--- src/rtl/qpsk_demap_packer.sv ---
// QPSK hard-decision demapper: Gray-coded 2-bit symbols packed MSB-first into
// OUT_WIDTH-bit words, buffered in a word FIFO behind a registered valid/ready port.
module qpsk_demap_packer #(
  parameter int DATA_WIDTH = 16,
  parameter int OUT_WIDTH  = 8,
  parameter int FIFO_DEPTH = 8,
  parameter int CNT_W      = 4
) (
  input  logic                  clk,
  input  logic                  rst,
  input  logic                  sym_valid,
  input  logic [DATA_WIDTH-1:0] I_sym,
  input  logic [DATA_WIDTH-1:0] Q_sym,
  input  logic                  sync_clear,
  input  logic                  clear_ovf,
  output logic [OUT_WIDTH-1:0]  out_data,
  output logic                  out_valid,
  input  logic                  out_ready,
  output logic [CNT_W-1:0]      fifo_count,
  output logic                  overflow
);

  localparam int SYMS  = OUT_WIDTH / 2;
  localparam int PH_W  = (SYMS > 1) ? $clog2(SYMS) : 1;
  localparam int PTR_W = $clog2(FIFO_DEPTH);
  localparam logic [PH_W-1:0]  LAST_PH  = PH_W'(SYMS - 1);
  localparam logic [CNT_W-1:0] FULL_CNT = CNT_W'(FIFO_DEPTH);

  // Sign-bit decision: negative maps to 1, zero and positive map to 0.
  function automatic logic [1:0] demap(input logic [DATA_WIDTH-1:0] i_v,
                                       input logic [DATA_WIDTH-1:0] q_v);
    return {i_v[DATA_WIDTH-1], q_v[DATA_WIDTH-1]};
  endfunction

  logic [PH_W-1:0]      phase_r;
  logic [OUT_WIDTH-1:0] sr_r;
  logic [OUT_WIDTH-1:0] mem_r [FIFO_DEPTH];
  logic [PTR_W-1:0]     wr_ptr_r;
  logic [PTR_W-1:0]     rd_ptr_r;
  logic [CNT_W-1:0]     count_r;
  logic                 ovf_r;
  logic                 out_valid_r;
  logic [OUT_WIDTH-1:0] out_data_r;

  logic [1:0]           code_s;
  logic [OUT_WIDTH-1:0] word_s;
  logic                 push_s;
  logic                 pop_s;
  logic                 full_s;
  logic                 accept_s;
  logic                 drop_s;
  logic [PTR_W-1:0]     rd_next_s;

  // Word completion, FIFO handshake and drop decisions.
  always_comb begin
    code_s    = demap(I_sym, Q_sym);
    word_s    = {sr_r[OUT_WIDTH-3:0], code_s};
    push_s    = sym_valid & ~sync_clear & (phase_r == LAST_PH);
    pop_s     = out_valid_r & out_ready;
    full_s    = (count_r == FULL_CNT);
    accept_s  = push_s & (~full_s | pop_s);
    drop_s    = push_s & full_s & ~pop_s;
    rd_next_s = rd_ptr_r + PTR_W'(1);
  end

  // Symbol packer: phase counter and shift register.
  always_ff @(posedge clk or posedge rst) begin
    if (rst) begin
      phase_r <= '0;
      sr_r    <= '0;
    end else if (sync_clear) begin
      if (sym_valid) begin
        phase_r <= PH_W'(1);
        sr_r    <= {{(OUT_WIDTH-2){1'b0}}, code_s};
      end else begin
        phase_r <= '0;
        sr_r    <= '0;
      end
    end else if (sym_valid) begin
      if (phase_r == LAST_PH) begin
        phase_r <= '0;
        sr_r    <= '0;
      end else begin
        phase_r <= phase_r + PH_W'(1);
        sr_r    <= word_s;
      end
    end
  end

  // FIFO storage; contents need no reset because count gates every read.
  always_ff @(posedge clk) begin
    if (accept_s) begin
      mem_r[wr_ptr_r] <= word_s;
    end
  end

  // FIFO pointers, occupancy and sticky overflow (a drop beats clear_ovf).
  always_ff @(posedge clk or posedge rst) begin
    if (rst) begin
      wr_ptr_r <= '0;
      rd_ptr_r <= '0;
      count_r  <= '0;
      ovf_r    <= 1'b0;
    end else begin
      if (accept_s) wr_ptr_r <= wr_ptr_r + PTR_W'(1);
      if (pop_s)    rd_ptr_r <= rd_next_s;
      case ({accept_s, pop_s})
        2'b10:   count_r <= count_r + CNT_W'(1);
        2'b01:   count_r <= count_r - CNT_W'(1);
        default: count_r <= count_r;
      endcase
      if (drop_s)         ovf_r <= 1'b1;
      else if (clear_ovf) ovf_r <= 1'b0;
    end
  end

  // Registered head: only words already in storage are presented, so a fresh
  // word into an empty FIFO shows one edge after it was written.
  always_ff @(posedge clk or posedge rst) begin
    if (rst) begin
      out_valid_r <= 1'b0;
      out_data_r  <= '0;
    end else if (pop_s) begin
      if (count_r > CNT_W'(1)) begin
        out_valid_r <= 1'b1;
        out_data_r  <= mem_r[rd_next_s];
      end else begin
        out_valid_r <= 1'b0;
      end
    end else if (!out_valid_r && (count_r != '0)) begin
      out_valid_r <= 1'b1;
      out_data_r  <= mem_r[rd_ptr_r];
    end
  end

  assign out_data   = out_data_r;
  assign out_valid  = out_valid_r;
  assign fifo_count = count_r;
  assign overflow   = ovf_r;

endmodule
--- config.mk ---
export PLATFORM = asap7
export DESIGN_NAME = qpsk_demap_packer
export DESIGN_NICKNAME = d
export VERILOG_FILES = /design/src/rtl/qpsk_demap_packer.sv
export SDC_FILE = /design/constraint.sdc
export NUM_CORES = 1
export LEC_CHECK = 0
export ABC_AREA = 1
export BUFFER_PORTS_ARGS = -buffer_cell BUFx4_ASAP7_75t_R
export CORE_MARGIN = 1
export CORE_UTILIZATION = 30
export CORNER = BC
export CTS_BUF_LIST = BUFx2_ASAP7_75t_R
export CTS_CLUSTER_DIAMETER = 5
export DETAILED_ROUTE_END_ITERATION = 6
export PLACE_DENSITY_LB_ADDON = 0.1
export SETUP_SLACK_MARGIN = 20.0
export SLEW_MARGIN = 20
export SYNTH_ARGS = -nofsm -noshare
export SYNTH_HDL_FRONTEND = slang
export SYNTH_SLANG_ARGS = --single-unit
--- constraint.sdc ---
# times in ps, capacitances in fF
create_clock -name clk -period 300 [get_ports clk]
set_input_delay 60 -clock clk [delete_from_list [all_inputs] [get_ports clk]]
set_output_delay 60 -clock clk [all_outputs]
set_load 2 [all_outputs]
==> results of run 1 <==
metal layers:
metal / global-route usage / up-vias / part of all wire
M6: 0 / 0 / 0
M7: 0 / - / 0
M5: 0.0164 / 2 / 0.019
M3: 0.124 / 211 / 0.48
M1: - / 2104 / -
M4: 0.00953 / 35 / 0.043
M2: 0.155 / 2933 / 0.46
worst max-delay path: cells and delay by family (launching register included):
family                 cells  cell delay, ps
buffers and inverters      3              97
DFF                        1              56
AOI/OAI and AO/OA          3              37
and+or+nand+nor            2              30
worst min-delay path by stage:
stage	cells past startpoint	end	slack, ps	from
final	2	overflow$_DFFE_PP0P_	13	clear_ovf
after global routing	2	overflow$_DFFE_PP0P_	8	clear_ovf
after CTS	2	overflow$_DFFE_PP0P_	11	clear_ovf
after detailed placement	1	overflow$_DFFE_PP0P_	39	overflow$_DFFE_PP0P_
after global placement	1	overflow$_DFFE_PP0P_	39	overflow$_DFFE_PP0P_
after floorplan	1	overflow$_DFFE_PP0P_	38	overflow$_DFFE_PP0P_
flip-flops by register name, indices dropped and copies added, names as in the netlist:
name	cells
mem_r	64
rd_ptr_r	3
wr_ptr_r	3
sr_r	6
phase_r	2
out_valid	1
overflow	1
out_data	8
fifo_count	4
where the power goes:
group          switching (mW)  internal [mW]  leakage, nW
combinational           0.916          0.590         33.4
clock                   0.172         0.0550        0.750
sequential              0.134          0.714         12.3
logic make-up (layout without fill, tap and decap cells):
| kind of cell | after synthesis | count (layout) | synth area share |
|---|---|---|---|
| AO/OA/AOI/OAI | 190 | 190 | 0.268 |
| flip-flops | 92 | 92 | 0.366 |
| XOR/XNOR | 8 | 8 | 0.0161 |
| AND/OR/NAND/NOR | 214 | 214 | 0.256 |
| other | 1 | 28 | 0.000548 |
| buffers and inverters | 135 | 152 | 0.0929 |
cell type report:
class | count | area [sq um]
fillers | 1292 | 177
multi-input cells | 412 | 43.1
flip-flops and latches | 92 | 29.3
inverters | 104 | 4.68
well taps | 120 | 3.50
repair buffers | 32 | 3.16
tie cells | 28 | 1.22
clock buffers | 9 | 0.656
clock inverters | 7 | 0.525
layout by cell type (no fill, tap or decap), drive strengths merged, types with 6 or more instances in the layout:
master and count:
AND2 6, AO21 68, AO32 6, AOI21 42
AOI22 37, BUF 41, DFFASRHQN 28, DFFHQN 64
INV 111, NAND2 71, NAND3 10, NOR2 111
OAI21 32, OR3 8, TIEHI 28, XOR2 8
Yosys cell counts (all sizes together):
master     number
AND2            6
AND3            4
AO21           68
AO32            6
AOI21          42
AOI211          1
AOI22          37
BUF            31
DFFASRHQN      28
DFFHQN         64
INV           104
NAND2          71
NAND3          10
NOR2          111
NOR3            4
OA21            3
OAI21          32
OAI22           1
OR3             8
TIEHI           1
XOR2            8
==> flow_summary.toml, run 1 <==
[critical_path]
critPathLaunch = "rd_ptr_r[1]$_DFFE_PP0P_"
r2r-start = "rd_ptr_r[1]$_DFFE_PP0P_"
cp_data_arrival_time_ps = 281
rr_worst_depth = 8
max_stage_delay_ps = 56
cp_max_fo = 15
crit_required_ps = 339
setup.worst_path.end = "out_data[2]$_DFFE_PP0P_"
cp-start-kind = "flop"
cp_cell_sequence = "BUFx3 -> INVx2 -> NOR2x1 -> BUFx3 -> AOI22x1 -> AOI21x1 -> NOR3x1 -> AOI21x1"
cp_slowest_cell = "DFFASRHQNx1"
endpoint_kind = "flop"
critPathKind = "flop to flop"
worst_r2r_endpoint = "out_data[2]$_DFFE_PP0P_"
rrSetupSlack_ps = 58

[floorplanning]
start_util = 0.303
io_pins = 52
row_count = 60
core_area_sq_um = 263
die-area_sq_um = 336
die_y_microns = 18.3
die_w_microns = 18.3

[routing]
drt_iter0_drc = 70
dr_wl_m3_microns = 817
dr.pass1.iters = 4
vias = 5285
m4_length_microns = 74
routedWlPerCell_microns = 2.12
drt-total-wl_mm = 1.70
vias_per_cell = 6.57
drc = 0
drt-m2-wl_microns = 777
antenna_left = 0

[timing]
relSlewSlack = 0.427
hold_viol = 0
setup_viol = 0
finalMaxSlewViolations = 0
fin_crit_sh = 0.808
fin_ws_ps = 57.7
layout_min_cycle_time_ps = 242
hold_slack_ps = 13.3
max_freq_ghz = 4.13
setup-tns-final_ps = 0
rsz0062_at_grt = "false"
worst_pin_slew_ps = 183
fin_worst_skew_ps = 5.00

[cts]
clock-root-buffer = "BUFx2"
cts.sinks = 92
clk_pin_slew_ps = 35
ctsResizeCount = 0
clk_path_buf_depth = 2
cts_made_buffers = 9
hold_buffers = 0
postCtsSetupBuffers = 0
clk_latency_ps = 52
htreeDepth = 3
cts_tree = "built"

[pwr]
pwr_density_cell_nw_per_um2 = 30000
vdd_ir_drop_max_v = 0.00941
power_mw = 2.58
p_leak_nw = 46.5

[finish]
finalNonFillerCells = 804
final_nets = 717
fin_util = 0.327
num_antenna_cells = 0
final_area_sq_um = 86.2
area_growth_syn_to_layout_pct = 7.87
layout-drive-gt1-share = 0.132

[placement]
gp_congestion = 0.540
dp_cells = 788
dp_slack_ps = 35.1
port_buffers = 21
dpl.hpwl_mm = 1.28
place_area_sq_um = 85.0

[synthesis]
yosys_warnings = 1
synth_largest_area_cell = "DFFHQNx1"
synth_area_leaders = "DFFHQNx1, DFFASRHQNx1, NOR2x1, NAND2x1, AOI22x1"
ys_seq_elements = 92
synth_top_area_frac = 0.234
syn_avg_cell_area_sq_um = 0.125
netlist_instances = 640
yosysSeqAreaShare = 0.366
yosysUniqueCellTypes = 29
synthesis.area_sq_um = 79.9

[global_routing]
grt_max_degree = 29
grt.total_usage = 0.0627
grt-ovfl-total = 0
grt_pass1_vias = 4778
grt_pass1_wl_mm = 2.63

[status]
status = "finished, final reports clean"

[run]
max_cap_violations = 0

[worst_hold_path]
hold_path_class = "primary input to flop"
Note: power is estimated with default switching activity, not from simulation.
==> run 2: changes to the inputs <==
- ABC_AREA: 1 -> 0
- clock period: 300 -> 205 ps (I/O delays scaled with it)
==> run 2 against run 1 <==
Effect of this change: the run now ends with negative setup slack unresolved; global-route usage increased by 0.49 points; core utilization increased by 4.3 points; hold slack got worse by 7.9 ps; register-to-register slack got worse by 63 ps; first-iteration DRC count increased by 19%; die area decreased by 6.6%; area after synthesis decreased by 7.4%; synthesized cell count decreased by 12%; wire length increased by 2.2%; total power increased by 46%; final cell count decreased by 4.1%.
==> flow_summary.toml, run 2 <==
[status]
status = "finished with violations"
violations = "negative setup slack"

[floorplanning]
die-area_sq_um = 313
row_count = 57
io_pins = 52
die_y_microns = 17.7
core_area_sq_um = 241
start_util = 0.307
die_w_microns = 17.7

[finish]
final_area_sq_um = 89.2
layout_commonest_cell = "DFFHQNx1"
largest_register_ffs = 64
final_cell_mix = "DFFHQNx1, NAND2x1, OA211x2"
num_antenna_cells = 0
final_nets = 690
finalNonFillerCells = 771
multiInputGateArea_sq_um = 41.4
area_growth_syn_to_layout_pct = 20.6
fillers = 1144
top_register = "mem_r"
fin_util = 0.370
layout-drive-gt1-share = 0.470
register_area_sq_um = 29.3

[cts]
cts_made_buffers = 9
clock-root-buffer = "BUFx2"
cts.sinks = 92
cts_tree = "built"
clk_pin_slew_ps = 37
hold_buffers = 0
clk_path_buf_depth = 2
clk_latency_ps = 53
htreeDepth = 3

[pwr]
p_leak_nw = 60.4
power_mw = 3.78
vdd_ir_drop_max_v = 0.0109
pwr_density_cell_nw_per_um2 = 42300

[timing]
setup-tns-final_ps = -23.8
relSlewSlack = 0.649
fin_crit_sh = 1.02
max_freq_ghz = 4.76
hold_slack_ps = 5.37
fin_worst_skew_ps = 6.17
hold_viol = 0
fin_ws_ps = -5.02
worst_pin_slew_ps = 112
layout_min_cycle_time_ps = 210
rsz0062_at_grt = "true"
finalMaxSlewViolations = 0
setup_viol = 13

[routing]
dr.pass1.iters = 3
drc = 0
drt-total-wl_mm = 1.74
routedWlPerCell_microns = 2.26
vias = 5261
antenna_left = 0
vias_per_cell = 6.82
drt_iter0_drc = 83

[synthesis]
synth_compound_area_frac = 0.279
synth.most_common_cell = "NAND2x1"
synth_largest_area_cell = "DFFHQNx1"
postSynth.asyncResetShare = 0.304
synth_common_cells = "NAND2x1, DFFHQNx1, OA211x2, INVx1, OA21x2"
synthSimpleGateAreaFrac = 0.214
yosys_warnings = 1
synthAdderAreaFrac = 0
synthesis.area_sq_um = 74.0
netlist_instances = 563
ys.flop_type = "DFFHQNx1"
yosysUniqueCellTypes = 37
ys_seq_elements = 92
synth_top_area_frac = 0.252
synth_area_leaders = "DFFHQNx1, DFFASRHQNx1, OA211x2, NAND2x1, OA21x2"
synth_comb_area_leader = "compound AO/OA/AOI/OAI gates"
yosysSeqAreaShare = 0.396
synthXorXnorAreaFrac = 0.0217
syn_avg_cell_area_sq_um = 0.131

[critical_path]
endpoint_kind = "flop"
critPathKind = "flop to flop"
crit_required_ps = 244
critPathLaunch = "fifo_count[2]$_DFFE_PP0P_"
cp-start-kind = "flop"
r2r-start = "fifo_count[2]$_DFFE_PP0P_"
cp_data_arrival_time_ps = 249
cp_max_fo = 11

[placement]
place_area_sq_um = 83.2
gp_congestion = 0.545
port_buffers = 21
dpl.hpwl_mm = 1.25
dp_cells = 735
dp_slack_ps = -11.7

[run]
max_cap_violations = 0

[global_routing]
grt_pass1_wl_mm = 2.66
grt_max_degree = 35
grt_pass1_vias = 4829
grt-ovfl-total = 0
grt.total_usage = 0.0677

[worst_hold_path]
hold_path_class = "primary input to flop"
hp-start = "clear_ovf"
-- run 2: timing repair --
action	4_1_cts	5_1_grt
setup buffers	12	6
gates cloned	2	0
endpoints found under the setup margin	79	83
pin swaps	23	31
resized for setup	49	16
-- run 2: worst paths after layout --
kind	endpoint	slack [ps]	cells past startpoint
hold / removal	overflow$_DFFE_PP0P_	5	3
min in group asynchronous	fifo_count[1]$_DFFE_PP0P_	9	3
setup reg to reg	mem_r[2][6]$_DFFE_PP_	-5	6
max in group asynchronous	wr_ptr_r[1]$_DFFE_PP0P_	168	3
setup / recovery	mem_r[2][6]$_DFFE_PP_	-5	6
hold reg to reg	sr_r[3]$_DFFE_PP0P_	32	1
-- run 2: cell families (layout without fill, tap and decap cells) --
family	after synthesis	count (layout)
flops	92	92
simple gates	168	168
xor+xnor	10	10
other cells	1	28
compound gates	188	189
buf+inv	104	170
-- run 2: layout make-up --
cell class	count	area share
Multi-Input combinational cell	367	0.464
Sequential cell	92	0.328
Timing Repair Buffer	94	0.113
Tap cell	114	0.0372
Inverter	60	0.0307
Tie cell	28	0.0137
Clock buffer	9	0.00735
Clock inverter	7	0.00572
-- run 2: metal layers --
metal,GRT usage,vias to the layer above,wire length [microns],part of all wire
M4,0.0114,28,79,0.045
M2,0.167,2995,784,0.45
M1,-,2066,-,-
M7,0,-,0,0
M6,0,0,0,0
M3,0.132,172,839,0.48
M5,0.0191,0,36,0.021
-- run 2: worst max-delay path: stages (launching register included) --
cell and delay, ps:
DFFASRHQNx1 50, AND3x2 21, OA211x2 34, OR5x1 37, BUFx6f 18, AND2x4 20
AOI21x1 8
-- run 2: report_power, final --
part	leakage [nW]	switching (mW)	internal, mW
registers	12.1	0.241	1.09
logic	47.6	0.898	1.22
clock network	0.734	0.246	0.0787
total	60.4	1.39	2.39
==> run 3: changes to the inputs <==
- CORE_UTILIZATION: 30 -> 35
==> run 3 against run 2 <==
Effect of this change: the flow still finishes with violations (negative setup slack); core utilization grew 5.4 points; sequential power is essentially flat; clock skew shrank 1.2 ps; critical path depth is the same; total power shrank 0.58%; flip-flop and latch count is the same; via count grew 0.82%; die area shrank 13%; hold slack gained 2.0 ps; largest cell class unchanged; largest power group unchanged.
==> flow_summary.toml, run 3 (same netlist as run 2, synthesis figures left out) <==
[cts]
cts_tree = "built"
hold_buffers = 0
cts.sinks = 92
clk_latency_ps = 51
htreeDepth = 3
clk_pin_slew_ps = 34
clock-root-buffer = "BUFx2"
cts_made_buffers = 9
clk_path_buf_depth = 2

[routing]
drt-m2-wl_microns = 736
drc = 0
routedWlPerCell_microns = 2.20
antenna_left = 0
highest_layer = "M5"
dr.pass1.iters = 2
dr_wl_m3_microns = 839
drt-total-wl_mm = 1.68
vias_per_cell = 6.96
vias = 5304
drt_iter0_drc = 120
m4_length_microns = 69

[pwr]
power_frac_clock = 0.086
combPwrFrac = 0.565
vdd_ir_drop_max_v = 0.0100
p_seq_frac = 0.350
p_leak_nw = 58.5
internal_power_mw = 2.41
netSwitchingPower_mw = 1.35
switching_share = 0.360
pwr_density_cell_nw_per_um2 = 42700

[finish]
num_antenna_cells = 0
top_register = "mem_r"
final_area_sq_um = 87.9
layout_commonest_cell = "NAND2x1"
final_nets = 689
area_growth_syn_to_layout_pct = 18.8
fillers = 1066
largest_register_ffs = 64
layout-drive-gt1-share = 0.448
final_cell_mix = "NAND2x1, DFFHQNx1, OA211x2"

[placement]
port_buffers = 21
dpl.hpwl_mm = 1.20
gp_congestion = 0.560
place_area_sq_um = 82.9

[critical_path]
rrSetupSlack_ps = -7
crit_required_ps = 242
cp_slowest_cell = "DFFASRHQNx1"
rr_worst_depth = 6
worst_r2r_endpoint = "wr_ptr_r[2]$_DFFE_PP0P_"
cp_max_fo = 6
setup.worst_path.end = "wr_ptr_r[2]$_DFFE_PP0P_"
r2r-start = "fifo_count[1]$_DFFE_PP0P_"
cp-start-kind = "flop"
cpMostUsedCell = "BUFx3"
cp_data_arrival_time_ps = 249
endpoint_kind = "flop"
critPathLaunch = "fifo_count[1]$_DFFE_PP0P_"
max_stage_delay_ps = 48
cp_cell_sequence = "AND3x1 -> OA211x2 -> BUFx3 -> OR4x2 -> BUFx3 -> XNOR2x2"
critPathKind = "flop to flop"

[global_routing]
grt_pass1_wl_mm = 2.59
grt.total_usage = 0.0749
grt_max_degree = 29
grt-ovfl-total = 0
grt_pass1_vias = 4828

[status]
violations = "negative setup slack"
status = "finished with violations"

[timing]
hold_viol = 0
fin_ws_ps = -6.70
rsz0062_at_grt = "true"
fin_crit_sh = 1.03
finalMaxSlewViolations = 0
setup-tns-final_ps = -124
fin_worst_skew_ps = 4.94
layout_min_cycle_time_ps = 212
relSlewSlack = 0.672
worst_pin_slew_ps = 105
setup_viol = 54
max_freq_ghz = 4.72

[floorplanning]
row_count = 53
io_pins = 52
die_y_microns = 16.5
die-area_sq_um = 274
die_w_microns = 16.5
start_util = 0.357
core_area_sq_um = 207

[worst_hold_path]
hp-start = "clear_ovf"
hold_path_class = "primary input to flop"

[run]
max_cap_violations = 0
## run 3: cell types whose count changed in the layout (fill, tap and decap cells not counted), sizes merged
cell,change
BUF,+1
INV,-2
OA211,-1
OR4,+1
## run 3: power groups by stage
stage / Sequential (mW) / Clock (mW) / Combinational, mW
floorplan: 1.31 / 0 / 1.63
global route: 1.33 / 0.346 / 2.21
detailed placement: 1.35 / 0 / 1.92
finish: 1.31 / 0.322 / 2.12
global placement: 1.35 / 0 / 1.91
CTS: 1.31 / 0.329 / 2.07
## run 3: how the worst min path moves through the flow
stage | endpoint | slack [ps] | cells after the start
floorplan | out_valid$_DFFE_PP0P_ | 37 | 1
global placement | sr_r[2]$_DFFE_PP0P_ | 41 | 1
detailed placement | sr_r[3]$_DFFE_PP0P_ | 41 | 1
CTS | overflow$_DFFE_PP0P_ | 5 | 3
global route | overflow$_DFFE_PP0P_ | 2 | 3
finish | overflow$_DFFE_PP0P_ | 7 | 3
## run 3: area by class of cell
cell class | count | area [sq um] | share of cell area
clock buffers | 11 | 0.802 | 0.00913
clock inverters | 5 | 0.350 | 0.00398
inverters | 60 | 2.73 | 0.0310
multi-input cells | 367 | 40.1 | 0.456
flip-flops and latches | 92 | 29.3 | 0.333
well taps | 106 | 3.09 | 0.0352
tie cells | 28 | 1.22 | 0.0139
repair buffers | 93 | 10.3 | 0.117
## run 3: repair_timing
item,4_1_cts,5_1_grt
gates resized for setup,20,16
endpoints found under the setup margin,80,82
pin swaps,11,6
hold endpoints to repair,0,0
setup buffers,13,6
gates cloned,3,1
## run 3: per-stage QoR
| step | std cells | power, mW | setup slack, ps | util | hold slack [ps] |
|---|---|---|---|---|---|
| floorplan | 590 | 2.94 | -8.75 | - | 36.7 |
| global placement | 723 | 3.26 | -7.30 | 0.400 | 41.1 |
| CTS | 755 | 3.71 | -4.92 | 0.418 | 4.84 |
| global route | 762 | 3.89 | -12.0 | 0.424 | 2.11 |
| detailed placement | 723 | 3.27 | -8.57 | 0.400 | 41.2 |
| finish | 762 | 3.76 | -6.70 | 0.424 | 7.41 |
## run 3: per-layer routing
layer / vias up / track usage
M7: - / 0
M1: 2065 / -
M3: 188 / 0.155
M2: 3024 / 0.179
M4: 27 / 0.0101
M6: 0 / 0
M5: 0 / 0.0198
## run 3: critical path: cells and delay by family, from the launching register on
family,cells,cell delay [ps]
simple gates,2,59
flops,1,48
buf+inv,2,36
compound gates,1,30
xor+xnor,1,19
